## config.mk

```make
export PLATFORM = asap7
export DESIGN_NAME = regfile_wb_scheduler
export DESIGN_NICKNAME = d
export VERILOG_FILES = /design/src/rtl/regfile_wb_scheduler_pkg.sv /design/src/rtl/regfile_wb_scheduler_scoreboard.sv /design/src/rtl/regfile_wb_scheduler.sv
export SDC_FILE = /design/constraint.sdc
export NUM_CORES = 1
export LEC_CHECK = 0
export ABC_AREA = 1
export BUFFER_PORTS_ARGS = -buffer_cell BUFx2_ASAP7_75t_R
export CAP_MARGIN = 5
export CORE_UTILIZATION = 50
export CORNER = TC
export DETAILED_ROUTE_END_ITERATION = 16
export GPL_ROUTABILITY_DRIVEN = 1
export PLACE_DENSITY = 0.76
export SLEW_MARGIN = 5
export SYNTH_ARGS = -nofsm -noshare
export SYNTH_HDL_FRONTEND = slang
export SYNTH_SLANG_ARGS = --single-unit
```

## constraint.sdc

```tcl
# times in ps, capacitances in fF
create_clock -name clk -period 320 [get_ports clk]
set_clock_uncertainty 20 [all_clocks]
set_input_delay 32 -clock clk [delete_from_list [all_inputs] [get_ports clk]]
set_output_delay 32 -clock clk [all_outputs]
set_load 5 [all_outputs]
```

## src/rtl/regfile_wb_scheduler_pkg.sv

```systemverilog
`default_nettype none
// ============================================================================
// Module      : regfile_pkg
// Description : Shared constants and types for the register-file writeback
//               scheduler: register geometry, the hard-wired zero register
//               and the writeback source encoding.
// Revision    : 1.0 - initial release
// ============================================================================
package regfile_pkg;

  localparam int REG_ADDR_W = 5;
  localparam int REG_DATA_W = 32;
  localparam int NUM_REGS   = 32;
  localparam logic [REG_ADDR_W-1:0] REG_ZERO = '0;

  typedef enum logic [1:0] {
    WB_NONE = 2'd0,
    WB_ALU  = 2'd1,
    WB_LD   = 2'd2
  } wb_src_t;

endpackage
`default_nettype wire

```

## src/rtl/regfile_wb_scheduler_scoreboard.sv

```systemverilog
`default_nettype none
// ============================================================================
// Module      : regfile_scoreboard
// Description : Per-register busy bits for pending writes. Register 0 is
//               never busy.
// Ports       : clk, rst_n          - clock, async active-low reset
//               i_set_en/i_set_addr - mark a register busy (issue)
//               i_clr_en/i_clr_addr - mark a register free (write commit)
//               i_rd_addr0/1        - decode source lookups -> o_rd_busy0/1
//               i_issue_addr        - destination lookup    -> o_issue_busy
//               i_wb_addr           - writeback lookup      -> o_wb_busy
// Revision    : 1.0 - initial release
// ============================================================================
module regfile_scoreboard #(
  parameter int NUM_REGS = 32,
  parameter int ADDR_W   = 5
) (
  input  logic              clk,
  input  logic              rst_n,
  input  logic              i_set_en,
  input  logic [ADDR_W-1:0] i_set_addr,
  input  logic              i_clr_en,
  input  logic [ADDR_W-1:0] i_clr_addr,
  input  logic [ADDR_W-1:0] i_rd_addr0,
  input  logic [ADDR_W-1:0] i_rd_addr1,
  input  logic [ADDR_W-1:0] i_issue_addr,
  input  logic [ADDR_W-1:0] i_wb_addr,
  output logic              o_rd_busy0,
  output logic              o_rd_busy1,
  output logic              o_issue_busy,
  output logic              o_wb_busy
);

  logic [NUM_REGS-1:0] w_busy;

  // Register 0 is hard-wired to zero, so it can never have a pending write.
  assign w_busy[0] = 1'b0;

  for (genvar i = 1; i < NUM_REGS; i++) begin : g_busy_bit
    logic r_bit;
    always_ff @(posedge clk or negedge rst_n) begin
      if (!rst_n) begin
        r_bit <= 1'b0;
      end else if (i_set_en && (i_set_addr == ADDR_W'(i))) begin
        r_bit <= 1'b1;
      end else if (i_clr_en && (i_clr_addr == ADDR_W'(i))) begin
        r_bit <= 1'b0;
      end
    end
    assign w_busy[i] = r_bit;
  end

  assign o_rd_busy0   = w_busy[i_rd_addr0];
  assign o_rd_busy1   = w_busy[i_rd_addr1];
  assign o_issue_busy = w_busy[i_issue_addr];
  assign o_wb_busy    = w_busy[i_wb_addr];

endmodule
`default_nettype wire

```

## src/rtl/regfile_wb_scheduler.sv

```systemverilog
`default_nettype none
// ============================================================================
// Module      : regfile_wb_scheduler
// Description : Owns the register-file write port. Arbitrates ALU and load
//               writebacks (ALU priority with load anti-starvation), registers
//               the winner onto the port and tracks pending writes so decode
//               can stall on RAW/WAW hazards.
// Ports       : clk, rst_n                     - clock, async active-low reset
//               issue_valid_i/addr_i/ready_o   - destination reservation
//               rd_addr0/1_i, rd_busy0/1_o     - source hazard lookups
//               alu_valid/addr/data_i, ready_o - ALU writeback request
//               ld_valid/addr/data_i, ready_o  - load writeback request
//               rf_we_o/rf_wr_addr_o/data_o    - register file write port
//               wb_err_o                       - sticky write-to-idle error
// Revision    : 1.0 - initial release
// ============================================================================
module regfile_wb_scheduler #(
  parameter int DATA_W     = regfile_pkg::REG_DATA_W,
  parameter int ADDR_W     = regfile_pkg::REG_ADDR_W,
  parameter int NUM_REGS   = regfile_pkg::NUM_REGS,
  parameter int STARVE_MAX = 3
) (
  input  logic              clk,
  input  logic              rst_n,
  input  logic              issue_valid_i,
  input  logic [ADDR_W-1:0] issue_addr_i,
  output logic              issue_ready_o,
  input  logic [ADDR_W-1:0] rd_addr0_i,
  input  logic [ADDR_W-1:0] rd_addr1_i,
  output logic              rd_busy0_o,
  output logic              rd_busy1_o,
  input  logic              alu_valid_i,
  input  logic [ADDR_W-1:0] alu_addr_i,
  input  logic [DATA_W-1:0] alu_data_i,
  output logic              alu_ready_o,
  input  logic              ld_valid_i,
  input  logic [ADDR_W-1:0] ld_addr_i,
  input  logic [DATA_W-1:0] ld_data_i,
  output logic              ld_ready_o,
  output logic              rf_we_o,
  output logic [ADDR_W-1:0] rf_wr_addr_o,
  output logic [DATA_W-1:0] rf_wr_data_o,
  output logic              wb_err_o
);

  import regfile_pkg::*;

  localparam int                    c_STREAK_W   = $clog2(STARVE_MAX + 1);
  localparam logic [c_STREAK_W-1:0] c_STREAK_MAX = c_STREAK_W'(STARVE_MAX);
  localparam logic [ADDR_W-1:0]     c_ZERO_ADDR  = ADDR_W'(REG_ZERO);

  wb_src_t           w_src;
  logic [ADDR_W-1:0] w_addr;
  logic [DATA_W-1:0] w_data;
  logic              w_fire;
  logic              w_nonzero;
  logic              w_issue_busy;
  logic              w_wb_busy;
  logic              w_set_en;

  logic [c_STREAK_W-1:0] r_streak;
  logic                  r_we;
  logic [ADDR_W-1:0]     r_addr;
  logic [DATA_W-1:0]     r_data;
  logic                  r_err;

  // ALU wins unless the load has already watched STARVE_MAX ALU grants.
  always_comb begin
    w_src  = WB_NONE;
    w_addr = '0;
    w_data = '0;
    if (alu_valid_i && (!ld_valid_i || (r_streak != c_STREAK_MAX))) begin
      w_src  = WB_ALU;
      w_addr = alu_addr_i;
      w_data = alu_data_i;
    end else if (ld_valid_i) begin
      w_src  = WB_LD;
      w_addr = ld_addr_i;
      w_data = ld_data_i;
    end
  end

  assign alu_ready_o = (w_src == WB_ALU);
  assign ld_ready_o  = (w_src == WB_LD);
  assign w_fire      = (w_src != WB_NONE);
  assign w_nonzero   = (w_addr != c_ZERO_ADDR);

  // Streak only counts ALU wins that happened while a load was waiting.
  always_ff @(posedge clk or negedge rst_n) begin
    if (!rst_n) begin
      r_streak <= '0;
    end else if (!ld_valid_i || (w_src == WB_LD)) begin
      r_streak <= '0;
    end else if ((w_src == WB_ALU) && (r_streak != c_STREAK_MAX)) begin
      r_streak <= r_streak + c_STREAK_W'(1);
    end
  end

  // Write stage: address/data follow every handshake, but the enable is
  // suppressed for register 0 so the slot is consumed without a write.
  always_ff @(posedge clk or negedge rst_n) begin
    if (!rst_n) begin
      r_we   <= 1'b0;
      r_addr <= '0;
      r_data <= '0;
    end else if (w_fire) begin
      r_we   <= w_nonzero;
      r_addr <= w_addr;
      r_data <= w_data;
    end else begin
      r_we   <= 1'b0;
    end
  end

  always_ff @(posedge clk or negedge rst_n) begin
    if (!rst_n) begin
      r_err <= 1'b0;
    end else if (w_fire && w_nonzero && !w_wb_busy) begin
      r_err <= 1'b1;
    end
  end

  assign w_set_en = issue_valid_i && !w_issue_busy && (issue_addr_i != c_ZERO_ADDR);

  // Busy is released by the registered write itself, so it drops on the
  // same edge that the register file captures the data.
  regfile_scoreboard #(
    .NUM_REGS (NUM_REGS),
    .ADDR_W   (ADDR_W)
  ) u_scoreboard (
    .clk          (clk),
    .rst_n        (rst_n),
    .i_set_en     (w_set_en),
    .i_set_addr   (issue_addr_i),
    .i_clr_en     (r_we),
    .i_clr_addr   (r_addr),
    .i_rd_addr0   (rd_addr0_i),
    .i_rd_addr1   (rd_addr1_i),
    .i_issue_addr (issue_addr_i),
    .i_wb_addr    (w_addr),
    .o_rd_busy0   (rd_busy0_o),
    .o_rd_busy1   (rd_busy1_o),
    .o_issue_busy (w_issue_busy),
    .o_wb_busy    (w_wb_busy)
  );

  assign issue_ready_o = !w_issue_busy;
  assign rf_we_o       = r_we;
  assign rf_wr_addr_o  = r_addr;
  assign rf_wr_data_o  = r_data;
  assign wb_err_o      = r_err;

endmodule
`default_nettype wire

```

### Word-level counts from Yosys, hierarchy flattened

Cells that the tools add are included.

* word-level logic and storage cells: 293
* output and inout bits: 44
* register bits: 72
* input bits: 94

* eq/ne operators: 65
* $add $sub $neg: 1
* $lt $le $gt $ge: 4
* multiplexer cells: 79
* reduce and logical (&&, ||, !) cells: 108

Operator list (number)
* $eq A5 B5 Y1 const B: 32
* $eq A5 B4 Y1 const B: 16
* $logic_and A1 B1 Y1: 68
* $mux W1: 67
* $reduce_bool A2 Y1: 33
* $mux W32: 2
* $eq A5 B3 Y1 const B: 8
* $lt A5 B6 Y1 const B: 4
* $bmux W1 S5: 4
* $eq A5 B2 Y1 const B: 4
* $eq A5 B1 Y1 const B: 2
* $mux W5: 2
* $reduce_bool A5 Y1: 2
* $mux W2: 4
* $logic_not A1 Y1: 3
* $add A2 B1 Y2 const B: 1
* $eq A2 B1 Y1 const B: 1
* $eq A2 B2 Y1 const B: 1
* $logic_or A1 B1 Y1: 2
* $ne A2 B2 Y1 const B: 1

### Longest topological paths before layout

Gate-level depths: netlist (run 1).

* word-level depth: 8
* gate-level depth with buffers: 12
* mapped depth without buffers: 11

### Hierarchy

A second synthesis (run 1) with hierarchy kept.

* cells, all modules: 677
* area, all modules: 83.193 µm²

By module, submodules not included
* regfile_scoreboard: instances 1, area each 53.421 µm², sequential area each 11.751 µm², cells each 469
* regfile_wb_scheduler: instances 1, area each 29.772 µm², sequential area each 15.542 µm², cells each 208

### Worst setup path before layout (run 1)

Ideal clock, no wire load.

* path type: reg2reg
* from: register r_streak[0]
* to: register r_err, in the netlist wb_err_o
* data required time: 276.7 ps
* data arrival time: 284.5 ps
* setup slack: -7.9 ps
* setup time: 23.3 ps
* clock period less this slack: 327.9 ps
* stages on the path, launching flop included: 13
* cell sequence: DFFASRHQNx1 NOR2x2 AOI21x1 BUFx6f NAND2x1 OAI21x1 BUFx3 AOI21x1 NAND2x1 AOI21x1 OAI21x1 AOI21x1 OAI21x1

* word-level cells in the longest chain between the ends: 8

RTL lines
* start, declared: RTL line regfile_wb_scheduler.sv:61 `logic [c_STREAK_W-1:0] r_streak;`
* start signal, assigned: RTL line regfile_wb_scheduler.sv:95 `r_streak <= r_streak + c_STREAK_W'(1);`
* $ne A2 B2 Y1 *: RTL line regfile_wb_scheduler.sv:72 `if (alu_valid_i && (!ld_valid_i || (r_streak != c_STREAK_MAX))) begin`
* $logic_or A1 B1 Y1 *: RTL line regfile_wb_scheduler.sv:72
* $logic_and A1 B1 Y1 *: RTL line regfile_wb_scheduler.sv:72
* $mux W5: RTL line regfile_wb_scheduler.sv:72
* $bmux W1 S5: RTL line regfile_wb_scheduler_scoreboard.sv:56 `assign o_wb_busy = w_busy[i_wb_addr];`
* $mux W1 (not written as such): RTL line regfile_wb_scheduler_scoreboard.sv:56
* $logic_not A1 Y1: RTL line regfile_wb_scheduler.sv:118 `end else if (w_fire && w_nonzero && !w_wb_busy) begin`
* $logic_and A1 B1 Y1 *: RTL line regfile_wb_scheduler.sv:118
* end signal, assigned: RTL line regfile_wb_scheduler.sv:117 `r_err <= 1'b0;`
* end signal, assigned: RTL line regfile_wb_scheduler.sv:119 `r_err <= 1'b1;`
* end, declared: RTL line regfile_wb_scheduler.sv:65 `logic r_err;`

Mark *: on every way between the ends. The rest lies on a longest branch, timed or not. The select of a mux whose other input is x is not followed.
A chain may end at the register's enable or synchronous reset.

### Worst setup path after layout (run 1)

* from: register u_scoreboard.g_busy_bit[3].r_bit
* to: output rd_busy1_o

* word-level cells in the longest chain between the ends: 2

RTL lines
* start, declared: RTL line regfile_wb_scheduler_scoreboard.sv:40 `logic r_bit;`
* start signal, assigned: RTL line regfile_wb_scheduler_scoreboard.sv:43 `r_bit <= 1'b0;`
* start signal, assigned: RTL line regfile_wb_scheduler_scoreboard.sv:45 `r_bit <= 1'b1;`
* start signal, assigned: RTL line regfile_wb_scheduler_scoreboard.sv:47 `r_bit <= 1'b0;`
* $bmux W1 S5: RTL line regfile_wb_scheduler_scoreboard.sv:54 `assign o_rd_busy1 = w_busy[i_rd_addr1];`
* $mux W1 (not written as such): RTL line regfile_wb_scheduler_scoreboard.sv:54
* end, declared: RTL line regfile_wb_scheduler.sv:31 `output logic rd_busy1_o,`

No other way between the ends. The select of a mux whose other input is x is not followed.

==> results of run 1 <==
[per-layer routing]
metal  GRT usage, %  up-vias  wire length [µm]
M2            27.66     3755               647
M5            3.681        0               104
M4            5.613      111               347
M6                0        0                 0
M3            28.52      696              1126
M7                0        -                 0
M1                -     2633                 -
[cells in the mapped netlist]
library cell | number | area share [%]
AND2x2_ASAP7_75t_R | 14 | 1.6
AND2x4_ASAP7_75t_R | 2 | 0.39
AND3x1_ASAP7_75t_R | 17 | 2.0
AND4x1_ASAP7_75t_R | 2 | 0.27
AO21x1_ASAP7_75t_R | 139 | 16
AO221x1_ASAP7_75t_R | 1 | 0.20
AO22x1_ASAP7_75t_R | 39 | 6.9
AO22x2_ASAP7_75t_R | 4 | 0.78
AO32x1_ASAP7_75t_R | 2 | 0.31
AOI211x1_ASAP7_75t_R | 3 | 0.71
AOI21x1_ASAP7_75t_R | 19 | 3.0
AOI221x1_ASAP7_75t_R | 1 | 0.27
BUFx12f_ASAP7_75t_R | 1 | 0.35
BUFx2_ASAP7_75t_R | 19 | 1.9
BUFx3_ASAP7_75t_R | 2 | 0.24
BUFx4f_ASAP7_75t_R | 1 | 0.16
BUFx6f_ASAP7_75t_R | 4 | 0.78
DFFASRHQNx1_ASAP7_75t_R | 72 | 37
INVx1_ASAP7_75t_R | 78 | 4.6
INVx2_ASAP7_75t_R | 7 | 0.55
INVx4_ASAP7_75t_R | 1 | 0.12
NAND2x1_ASAP7_75t_R | 33 | 3.9
NAND2x2_ASAP7_75t_R | 2 | 0.39
NAND3x1_ASAP7_75t_R | 1 | 0.22
NOR2x1_ASAP7_75t_R | 20 | 2.4
NOR2x2_ASAP7_75t_R | 4 | 0.78
NOR3x1_ASAP7_75t_R | 4 | 0.86
OA21x2_ASAP7_75t_R | 10 | 1.4
OAI21x1_ASAP7_75t_R | 68 | 11
OAI22x1_ASAP7_75t_R | 5 | 0.98
OR2x2_ASAP7_75t_R | 1 | 0.12
OR5x1_ASAP7_75t_R | 1 | 0.16
TIEHIx1_ASAP7_75t_R | 1 | 0.059
[flip-flops by register name (all words and copies together) (netlist names)]
name / count
rf_we_o: 1
wb_err_o: 1
u_scoreboard.g_busy_bit.r_bit: 31
rf_wr_data_o: 32
r_streak: 2
rf_wr_addr_o: 5
[repair_timing]
action,in CTS,in global routing
setup buffers,21,4
setup endpoints to repair,6,6
hold endpoints to repair,121,6
hold buffers,82,6
gates resized for setup,21,9
pin swaps,16,10
[worst min-delay path, delay by kind of cell]
| kind | cells | cell delay, ps |
|---|---|---|
| buf+inv | 4 | 86 |
[worst paths after layout]
| check | endpoint | from | cells after the start |
|---|---|---|---|
| worst max-delay path | rd_busy1_o | u_scoreboard.g_busy_bit[3].r_bit$_DFFE_PN0P_ | 7 |
| worst min-delay path | rf_wr_data_o[24]$_DFFE_PN0P_ | rst_n | 4 |
| worst max register to register | wb_err_o$_DFFE_PN0P_ | r_streak[1]$_DFF_PN0_ | 12 |
| worst min register to register | wb_err_o$_DFFE_PN0P_ | wb_err_o$_DFFE_PN0P_ | 1 |
| max in group asynchronous | u_scoreboard.g_busy_bit[28].r_bit$_DFFE_PN0P_ | rst_n | 4 |
| min in group clk | rf_wr_data_o[30]$_DFFE_PN0P_ | alu_data_i[30] | 4 |
[where the power goes]
group | leakage (nW) | switching, mW | internal [mW]
Clock | 1.93 | 0.0869 | 0.0874
Combinational | 57.5 | 0.308 | 0.272
Sequential | 12.6 | 0.0638 | 0.316
Total | 72.0 | 0.459 | 0.675
[final cells by class]
class                           instances  area, µm²  area share (%)
Inverter                               86      4.039           3.914
Timing Repair Buffer                  298      23.97           23.23
Clock buffer                           13      1.545           1.498
Multi-Input combinational cell        392      40.62           39.37
Sequential cell                        72      27.29           26.45
Tap cell                               88      2.566           2.487
Tie cell                               72      3.149           3.052
[stage by stage]
step	instance area [µm²]	util (%)	total power, mW
6_report	103.2	71.48	1.134
5_1_grt	103.2	71.48	1.165
4_1_cts	101.9	70.62	1.114
3_5_place_dp	92.17	63.86	0.8852
3_3_place_gp	92.17	63.86	0.8805
2_1_floorplan	77.54	-	0.7335
[logic make-up (layout without fill, tap and decap cells)]
kind of cell,Yosys count,count (layout),share of synthesized area [%]
simple gates,101,101,13.08
other cells,1,72,0.05882
flops,72,72,36.71
buf+inv,113,397,8.647
compound gates,291,291,41.51
==> results.yml, run 1 <==
run_status:
  run_status: "complete, but fails checks"
  violations: "setup timing"
setup_path:
  critPathCaptureType: "primary output"
  startpoint_type: "flip-flop"
  crit_path_cells: "INVx2 -> OA21x2 -> AO32x1 -> OA21x2 -> OA21x2 -> AO21x1 -> BUFx3"
  worst-path-buf-inv: 2
  critPathMostFrequentCell: "OA21x2_ASAP7_75t_R"
  path_max_fanout: 4
  slowest_delay_ps: 67
  crit_path_top_delay_cell: "DFFASRHQNx1_ASAP7_75t_R"
  critical_path_class: "flip-flop to primary output"
  worst-endpoint-required_ps: 268
  critPathArrivalTime_ps: 302
  cpLargestDelayFamily: "compound AO/OA/AOI/OAI gates"
  ff2ff_setup_slack_ps: -11
drt:
  drt_pre_antenna_iters: 4
  routed-via-count: 7195
  remaining_antenna_violation_count: 0
  finalWirelength_um: 2225
  first_iter_violations: 160
  drt-wirelength-per-cell_um: 2.179
  dr_drc_count: 0
  vias_per_cell: 7.047
floorplanning:
  die_h_um: 14.19
  dieArea_um2: 201.5
  floorplan.initialDensity_pct: 51.52
  fp.dieW_um: 14.19
  ioPinCount: 138
  floorplan.core_area_um2: 144.3
  rows: 44
layout:
  layout-drive-gt1-share_pct: 39.34
  antenna-diode-count: 0
  final_cells: 1021
  final_common_cell: "BUFx2_ASAP7_75t_R"
  mostFrequentLayoutCells: "221 x BUFx2_ASAP7_75t_R, 139 x AO21x1_ASAP7_75t_R, 72 x DFFASRHQNx1_ASAP7_75t_R, 72 x TIEHIx1_ASAP7_75t_R, 69 x INVx1_ASAP7_75t_R"
  layout.filler_cells: 679
  nets: 1025
  flow.area_growth_from_synthesis_pct: 38.77
global_route:
  grt.overflow.total: 0
  grt_pass1_wl_um: 3376
  globalRouteTotalUtil_pct: 13.45
  grt_start_max_net_pins: 73
  grt_pass1_vias: 6918
timing:
  final.setup.tns_ps: -100.2
  timing.final.max_slew_violations: 0
  post-route-min-period_ps: 353.6
  hold_viol: 0
  worst_slew_pin_slew_ps: 144.1
  postLayoutSetupSlackWorst_ps: -33.64
  fmaxAchievable_mhz: 2828
  fin_crit_sh_pct: 110.5
  max_slew_margin_pct: 54.97
  fin_worst_hold_slack_ps: 1.455
  setup_viol: 4
  rsz0062_at_grt: "yes"
placement:
  io_buffers: 137
  pre_cts_ws_ps: -5.332
  place_congestion: 0.6372
  hpwlAfterDp_um: 1584
  dp.cells: 895
yosys:
  yosys_register_bits: 72
  synth.lib_cells_used.distinct: 33
  yosys_warnings: 1
  synthesis.area_um2: 74.36
  syn-instance-count: 578
  synth.avg_cell_area_um2: 0.1286
  synth_seq_area_share_pct: 36.71
power_and_ir_drop:
  power_per_cell_area_nw_per_um2: 10990
  p_leak_nw: 72.03
  ir_drop_v: 0.003265
clock_network:
  htreeDepth: 3
  clkLatencyLatePin_ps: 63
  numClockSinks: 72
  clkTransAtPathRegs_ps: 22
  clk_path_buf_depth: 2
  cts_inserted_buffers: 9
  cts_root_buf: "BUFx4_ASAP7_75t_R"
  tritoncts_clock_tree: "done"
hold_path:
  path_category_of_the_worst_min_delay_check: "input pin to async pin"
run:
  max-cap-violations: 0
(Power assumes the default switching activity.)
==> inputs of run 2 (changes only) <==
- CELL_PAD_IN_SITES_DETAIL_PLACEMENT: default -> 1
- CELL_PAD_IN_SITES_GLOBAL_PLACEMENT: default -> 1
- CORE_MARGIN: default -> 1
- CORE_UTILIZATION: 50 -> 39
==> run 2 against run 1 <==
Against the previous run:
- sequential cell count unchanged
- the flow still finishes with violations (setup timing)
- cell area up 5.1%
- non-clock buffer count increased by 54
- wire length up 42%
- critical path depth up 1
- first-iteration DRC count decreased by 16%
- largest cell class unchanged
- worst setup slack got worse by 11 ps
- die area up 24%
==> results.yml, run 2 (same netlist as run 1, synthesis figures left out) <==
placement:
  area_after_dpl_um2: 92.12
  hpwlAfterDp_um: 1760
  place_congestion: 0.5928
  dp.cells: 903
  io_buffers: 137
drt:
  finalWirelength_um: 3158
  dr_drc_count: 0
  vias_per_cell: 7.333
  routed-via-count: 8000
  drt-wirelength-per-cell_um: 2.895
  drt_pre_antenna_iters: 4
  first_iter_violations: 134
  remaining_antenna_violation_count: 0
floorplanning:
  ioPinCount: 138
  die_h_um: 15.81
  floorplan.initialDensity_pct: 40.00
  floorplan.core_area_um2: 185.9
  dieArea_um2: 249.9
  rows: 50
  fp.dieW_um: 15.81
clock_network:
  htreeDepth: 3
  clkTransAtPathRegs_ps: 25
  cts_root_buf: "BUFx4_ASAP7_75t_R"
  tritoncts_clock_tree: "done"
  cts_inserted_buffers: 9
  numClockSinks: 72
  clk_path_buf_depth: 2
  clkLatencyLatePin_ps: 67
timing:
  hold_viol: 0
  setup_viol: 13
  postLayoutSetupSlackWorst_ps: -44.15
  post-route-min-period_ps: 364.1
  rsz0062_at_grt: "yes"
  final.setup.tns_ps: -199.0
  worst_slew_pin_slew_ps: 139.6
  max_slew_margin_pct: 56.37
  fmaxAchievable_mhz: 2746
  timing.final.max_slew_violations: 0
  fin_crit_sh_pct: 113.8
layout:
  antenna-diode-count: 0
  largest_register_ff_count: 32
  flow.area_growth_from_synthesis_pct: 45.88
  final_common_cell: "BUFx2_ASAP7_75t_R"
  fin_area_um2: 108.5
  nets: 1080
  mostFrequentLayoutCells: "272 x BUFx2_ASAP7_75t_R, 139 x AO21x1_ASAP7_75t_R, 72 x DFFASRHQNx1_ASAP7_75t_R, 72 x TIEHIx1_ASAP7_75t_R, 70 x INVx1_ASAP7_75t_R"
  postLayoutCoreUtil_pct: 58.35
  final_cells: 1091
  layout-drive-gt1-share_pct: 43.49
  layout.filler_cells: 1518
run_status:
  violations: "setup timing"
  run_status: "complete, but fails checks"
global_route:
  globalRouteTotalUtil_pct: 14.07
  grt_pass1_wl_um: 4286
  grt.overflow.total: 0
  grt_start_max_net_pins: 33
  grt_pass1_vias: 7258
setup_path:
  r2r.worst_path.cells: 11
  timing.critical_path.from: "u_scoreboard.g_busy_bit[11].r_bit$_DFFE_PN0P_"
  startpoint_type: "flip-flop"
  critPathArrivalTime_ps: 312
  ff2ff_setup_slack_ps: -25
  critical_path_class: "flip-flop to primary output"
  worst-endpoint-required_ps: 268
  path_max_fanout: 4
  r2r-end: "wb_err_o$_DFFE_PN0P_"
  r2r_start: "r_streak[0]$_DFF_PN0_"
  critPathCaptureType: "primary output"
power_and_ir_drop:
  power.switching_fraction_pct: 42.58
  share_clk_of_total_power_pct: 15.2
  net_switching_power_mw: 0.4995
  ir_drop_v: 0.003233
  cellInternalPower_mw: 0.6735
  power_per_cell_area_nw_per_um2: 10820
  power_frac_comb_pct: 51.6
  seq_power_share_pct: 33.3
  p_leak_nw: 77.10
run:
  max-cap-violations: 0
hold_path:
  number_of_instances_on_the_worst_hold_path: 3
  path_category_of_the_worst_min_delay_check: "input pin to flip-flop"
  worst_hold_path.endpoint: "rf_wr_addr_o[3]$_DFFE_PN0P_"
  min_from: "alu_valid_i"
run 2: cell count changes in the layout (fill, tap and decap cells not counted), sizes merged:
cell	delta
NAND2	+1
INV	+2
BUF	+55
run 2: layout make-up:
type | instances | area (µm²) | area share (%)
repair buffers | 352 | 28.42 | 26.20
well taps | 100 | 2.916 | 2.688
clock buffers | 14 | 1.385 | 1.277
clock inverters | 2 | 0.1750 | 0.1613
multi-input cells | 393 | 41.12 | 37.90
inverters | 86 | 4.024 | 3.710
flip-flops and latches | 72 | 27.29 | 25.16
tie cells | 72 | 3.149 | 2.903
run 2: worst max-delay path by stage:
| stage | endpoint | cells past startpoint |
|---|---|---|
| 2_1_floorplan | wb_err_o$_DFFE_PN0P_ | 12 |
| 3_3_place_gp | wb_err_o$_DFFE_PN0P_ | 12 |
| 3_5_place_dp | wb_err_o$_DFFE_PN0P_ | 12 |
| 4_1_cts | rd_busy1_o | 8 |
| 5_1_grt | rd_busy1_o | 8 |
| 6_report | rd_busy1_o | 8 |
run 2: timing repair:
item                                   in CTS  in global routing
setup endpoints to repair                   6                 22
endpoints found under the hold margin      81                  2
hold buffers                              133                  2
pin swaps                                  15                 12
setup buffers                              22                 12
resized for setup                          27                 14
gates cloned                                3                  2
run 2: power by group through the flow:
stage                     clock network, mW  logic, mW  registers, mW
final                                 0.178      0.605          0.391
after global routing                  0.184      0.623          0.392
after CTS                             0.171      0.570          0.386
after detailed placement                  0      0.491          0.398
after global placement                    0      0.482          0.396
after floorplan                           0      0.355          0.379
run 2: metal layers:
metal | GRT usage (%) | wire length, µm
M2 | 29.51 | 1030
M3 | 30.40 | 1639
M4 | 5.072 | 388
M5 | 3.222 | 100
M6 | 0 | 0
M7 | 0 | 0
run 2: per-stage QoR:
step | setup slack (ps) | hold slack, ps | total power [mW]
floorplan | -2.584 | -9.163 | 0.7335
global placement | 3.790 | 37.26 | 0.8779
detailed placement | -3.279 | 36.52 | 0.8889
CTS | -42.53 | 0.1678 | 1.127
global route | -53.11 | 2.265 | 1.198
finish | -44.15 | 5.609 | 1.173
run 2: critical path, cell delays in order (launching register included):
cell and delay [ps]:
DFFASRHQNx1_ASAP7_75t_R 68, INVx2_ASAP7_75t_R 19, AO21x1_ASAP7_75t_R 26, AO21x1_ASAP7_75t_R 22, AO21x1_ASAP7_75t_R 23, AND3x1_ASAP7_75t_R 17, OA21x2_ASAP7_75t_R 23, AO21x1_ASAP7_75t_R 22
BUFx3_ASAP7_75t_R 24
==> inputs of run 3 (changes only) <==
- HOLD_SLACK_MARGIN: default -> 8.0
- TNS_END_PERCENT: default -> 1
==> run 3 against run 2 <==
Against the previous run:
- the run still ends with setup timing unresolved
- non-clock buffer count decreased by 16
- clock-buffer cell count stayed put
- register-to-register slack about the same
- wire length fell by 12%
- final cell count decreased by 1.6%
- power decreased by 2.7%
- sequential power barely moved
==> results.yml, run 3 (same netlist as run 1, synthesis figures left out) <==
clock_network:
  clkTransAtPathRegs_ps: 24
  cts_root_buf: "BUFx4_ASAP7_75t_R"
  clk_path_buf_depth: 2
  numClockSinks: 72
  tritoncts_clock_tree: "done"
  htreeDepth: 3
  clkLatencyLatePin_ps: 65
  cts_inserted_buffers: 9
setup_path:
  critical_path_class: "flip-flop to primary output"
  r2r-end: "wb_err_o$_DFFE_PN0P_"
  ff2ff_setup_slack_ps: -25
  r2r_start: "r_streak[1]$_DFF_PN0_"
  startpoint_type: "flip-flop"
  r2r.worst_path.cells: 12
  worst-endpoint-required_ps: 268
  cpLargestDelayFamily: "compound AO/OA/AOI/OAI gates"
  critPathArrivalTime_ps: 309
  path_max_fanout: 4
  critPathMostFrequentCell: "AO21x1_ASAP7_75t_R"
  crit_path_top_delay_cell: "DFFASRHQNx1_ASAP7_75t_R"
  worst-path-buf-inv: 2
  critPathCaptureType: "primary output"
  crit_path_cells: "INVx2 -> AO21x1 -> AO21x1 -> AO21x1 -> AND3x1 -> OA21x2 -> AO21x1 -> BUFx3"
  slowest_delay_ps: 66
drt:
  routed-via-count: 7577
  first_iter_violations: 144
  finalWirelength_um: 2775
  vias_per_cell: 7.055
  drt-wirelength-per-cell_um: 2.584
  dr_drc_count: 0
  drt_pre_antenna_iters: 4
  remaining_antenna_violation_count: 0
floorplanning:
  rows: 50
  dieArea_um2: 249.9
  die_h_um: 15.81
  fp.dieW_um: 15.81
  ioPinCount: 138
  floorplan.initialDensity_pct: 40.00
  floorplan.core_area_um2: 185.9
hold_path:
  path_category_of_the_worst_min_delay_check: "input pin to async pin"
global_route:
  grt_pass1_vias: 7288
  globalRouteTotalUtil_pct: 13.55
  grt_start_max_net_pins: 34
  grt_pass1_wl_um: 4152
  grt.overflow.total: 0
timing:
  post-route-min-period_ps: 361.4
  fin_crit_sh_pct: 113.0
  setup_viol: 17
  postLayoutSetupSlackWorst_ps: -41.45
  timing.final.max_slew_violations: 0
  max_slew_margin_pct: 58.19
  hold_viol: 0
  fmaxAchievable_mhz: 2767
  rsz0062_at_grt: "yes"
  worst_slew_pin_slew_ps: 133.8
placement:
  place_congestion: 0.5928
  io_buffers: 137
  hpwlAfterDp_um: 1760
run:
  max-cap-violations: 0
power_and_ir_drop:
  fin_total_pwr_mw: 1.142
  power_per_cell_area_nw_per_um2: 10740
  p_leak_nw: 74.15
  ir_drop_v: 0.003187
run_status:
  run_status: "complete, but fails checks"
  violations: "setup timing"
layout:
  layout-drive-gt1-share_pct: 42.20
  flow.area_growth_from_synthesis_pct: 42.92
  mostFrequentLayoutCells: "280 x BUFx2_ASAP7_75t_R, 139 x AO21x1_ASAP7_75t_R, 72 x DFFASRHQNx1_ASAP7_75t_R, 72 x TIEHIx1_ASAP7_75t_R, 71 x INVx1_ASAP7_75t_R"
  nets: 1063
  final_common_cell: "BUFx2_ASAP7_75t_R"
  antenna-diode-count: 0
  largest_register_ff_count: 32
  layout.filler_cells: 1508
  postLayoutCoreUtil_pct: 57.17
run 3: cell types whose count changed in the layout (fill, tap and decap cells not counted), sizes merged:
| cell | before | now |
|---|---|---|
| BUF | 366 | 350 |
| NAND2 | 36 | 35 |
run 3: through the flow:
stage	hold WS [ps]	setup TNS, ps	instances	setup WS (ps)	area (µm²)
final	12.22	-188.7	1074	-41.45	106.3
after global routing	9.962	-295.8	1074	-52.80	106.3
after CTS	10.02	-140.4	1074	-42.53	105.9
after detailed placement	36.52	-3.279	903	-3.279	92.12
after global placement	37.26	0	903	3.790	92.12
after floorplan	-9.163	-2.584	649	-2.584	77.54
run 3: what timing repair did:
action                                  CTS  global route
setup buffers                             9             0
resized for setup                        21            12
endpoints found under the hold margin    84             0
hold buffers                            146             0
endpoints found under the setup margin    6            38
pin swaps                                 5             5
run 3: metal layers:
metal  routed length, µm  GRT usage [%]  vias up
M4                   350          5.311       79
M6                     0              0        0
M5                    74          2.776        0
M7                     0              0        -
M1                     -              -     2712
M2                   925          28.34     4131
M3                  1425          29.24      655
run 3: worst reg2reg max path, stage by stage (launching register included):
cell and delay [ps]:
DFFASRHQNx1_ASAP7_75t_R 74, NOR2x2_ASAP7_75t_R 22, AOI21x1_ASAP7_75t_R 29, BUFx6f_ASAP7_75t_R 32, NAND2x1_ASAP7_75t_R 14, OAI21x1_ASAP7_75t_R 16, BUFx6f_ASAP7_75t_R 30, AOI21x1_ASAP7_75t_R 15
NAND2x1_ASAP7_75t_R 16, AOI21x1_ASAP7_75t_R 13, OAI21x1_ASAP7_75t_R 17, AOI21x1_ASAP7_75t_R 15, OAI21x1_ASAP7_75t_R 15
run 3: worst max-delay path by stage:
stage	depth (start not counted)	slack (ps)	start	to
5_1_grt	8	-53	u_scoreboard.g_busy_bit[23].r_bit$_DFFE_PN0P_	rd_busy1_o
4_1_cts	8	-43	u_scoreboard.g_busy_bit[23].r_bit$_DFFE_PN0P_	rd_busy1_o
6_report	8	-41	u_scoreboard.g_busy_bit[11].r_bit$_DFFE_PN0P_	rd_busy1_o
2_1_floorplan	12	-3	r_streak[0]$_DFF_PN0_	wb_err_o$_DFFE_PN0P_
3_5_place_dp	12	-3	r_streak[1]$_DFF_PN0_	wb_err_o$_DFFE_PN0P_
3_3_place_gp	12	4	r_streak[1]$_DFF_PN0_	wb_err_o$_DFFE_PN0P_
run 3: cell type report:
| type | count | area, µm² | area share [%] |
|---|---|---|---|
| tap | 100 | 2.916 | 2.744 |
| clock inverter | 2 | 0.1750 | 0.1646 |
| sequential | 72 | 27.29 | 25.68 |
| multi-input combinational | 392 | 40.69 | 38.29 |
| clock buffer | 14 | 1.385 | 1.303 |
| inverter | 86 | 4.010 | 3.773 |
| tie | 72 | 3.149 | 2.963 |
| timing repair buffer | 336 | 26.65 | 25.08 |
run 3: power by group:
group	internal, mW	leakage, nW	switching, mW
registers	0.316	12.6	0.0731
clock network	0.0760	1.79	0.0963
logic	0.269	59.8	0.311
total	0.661	74.2	0.481
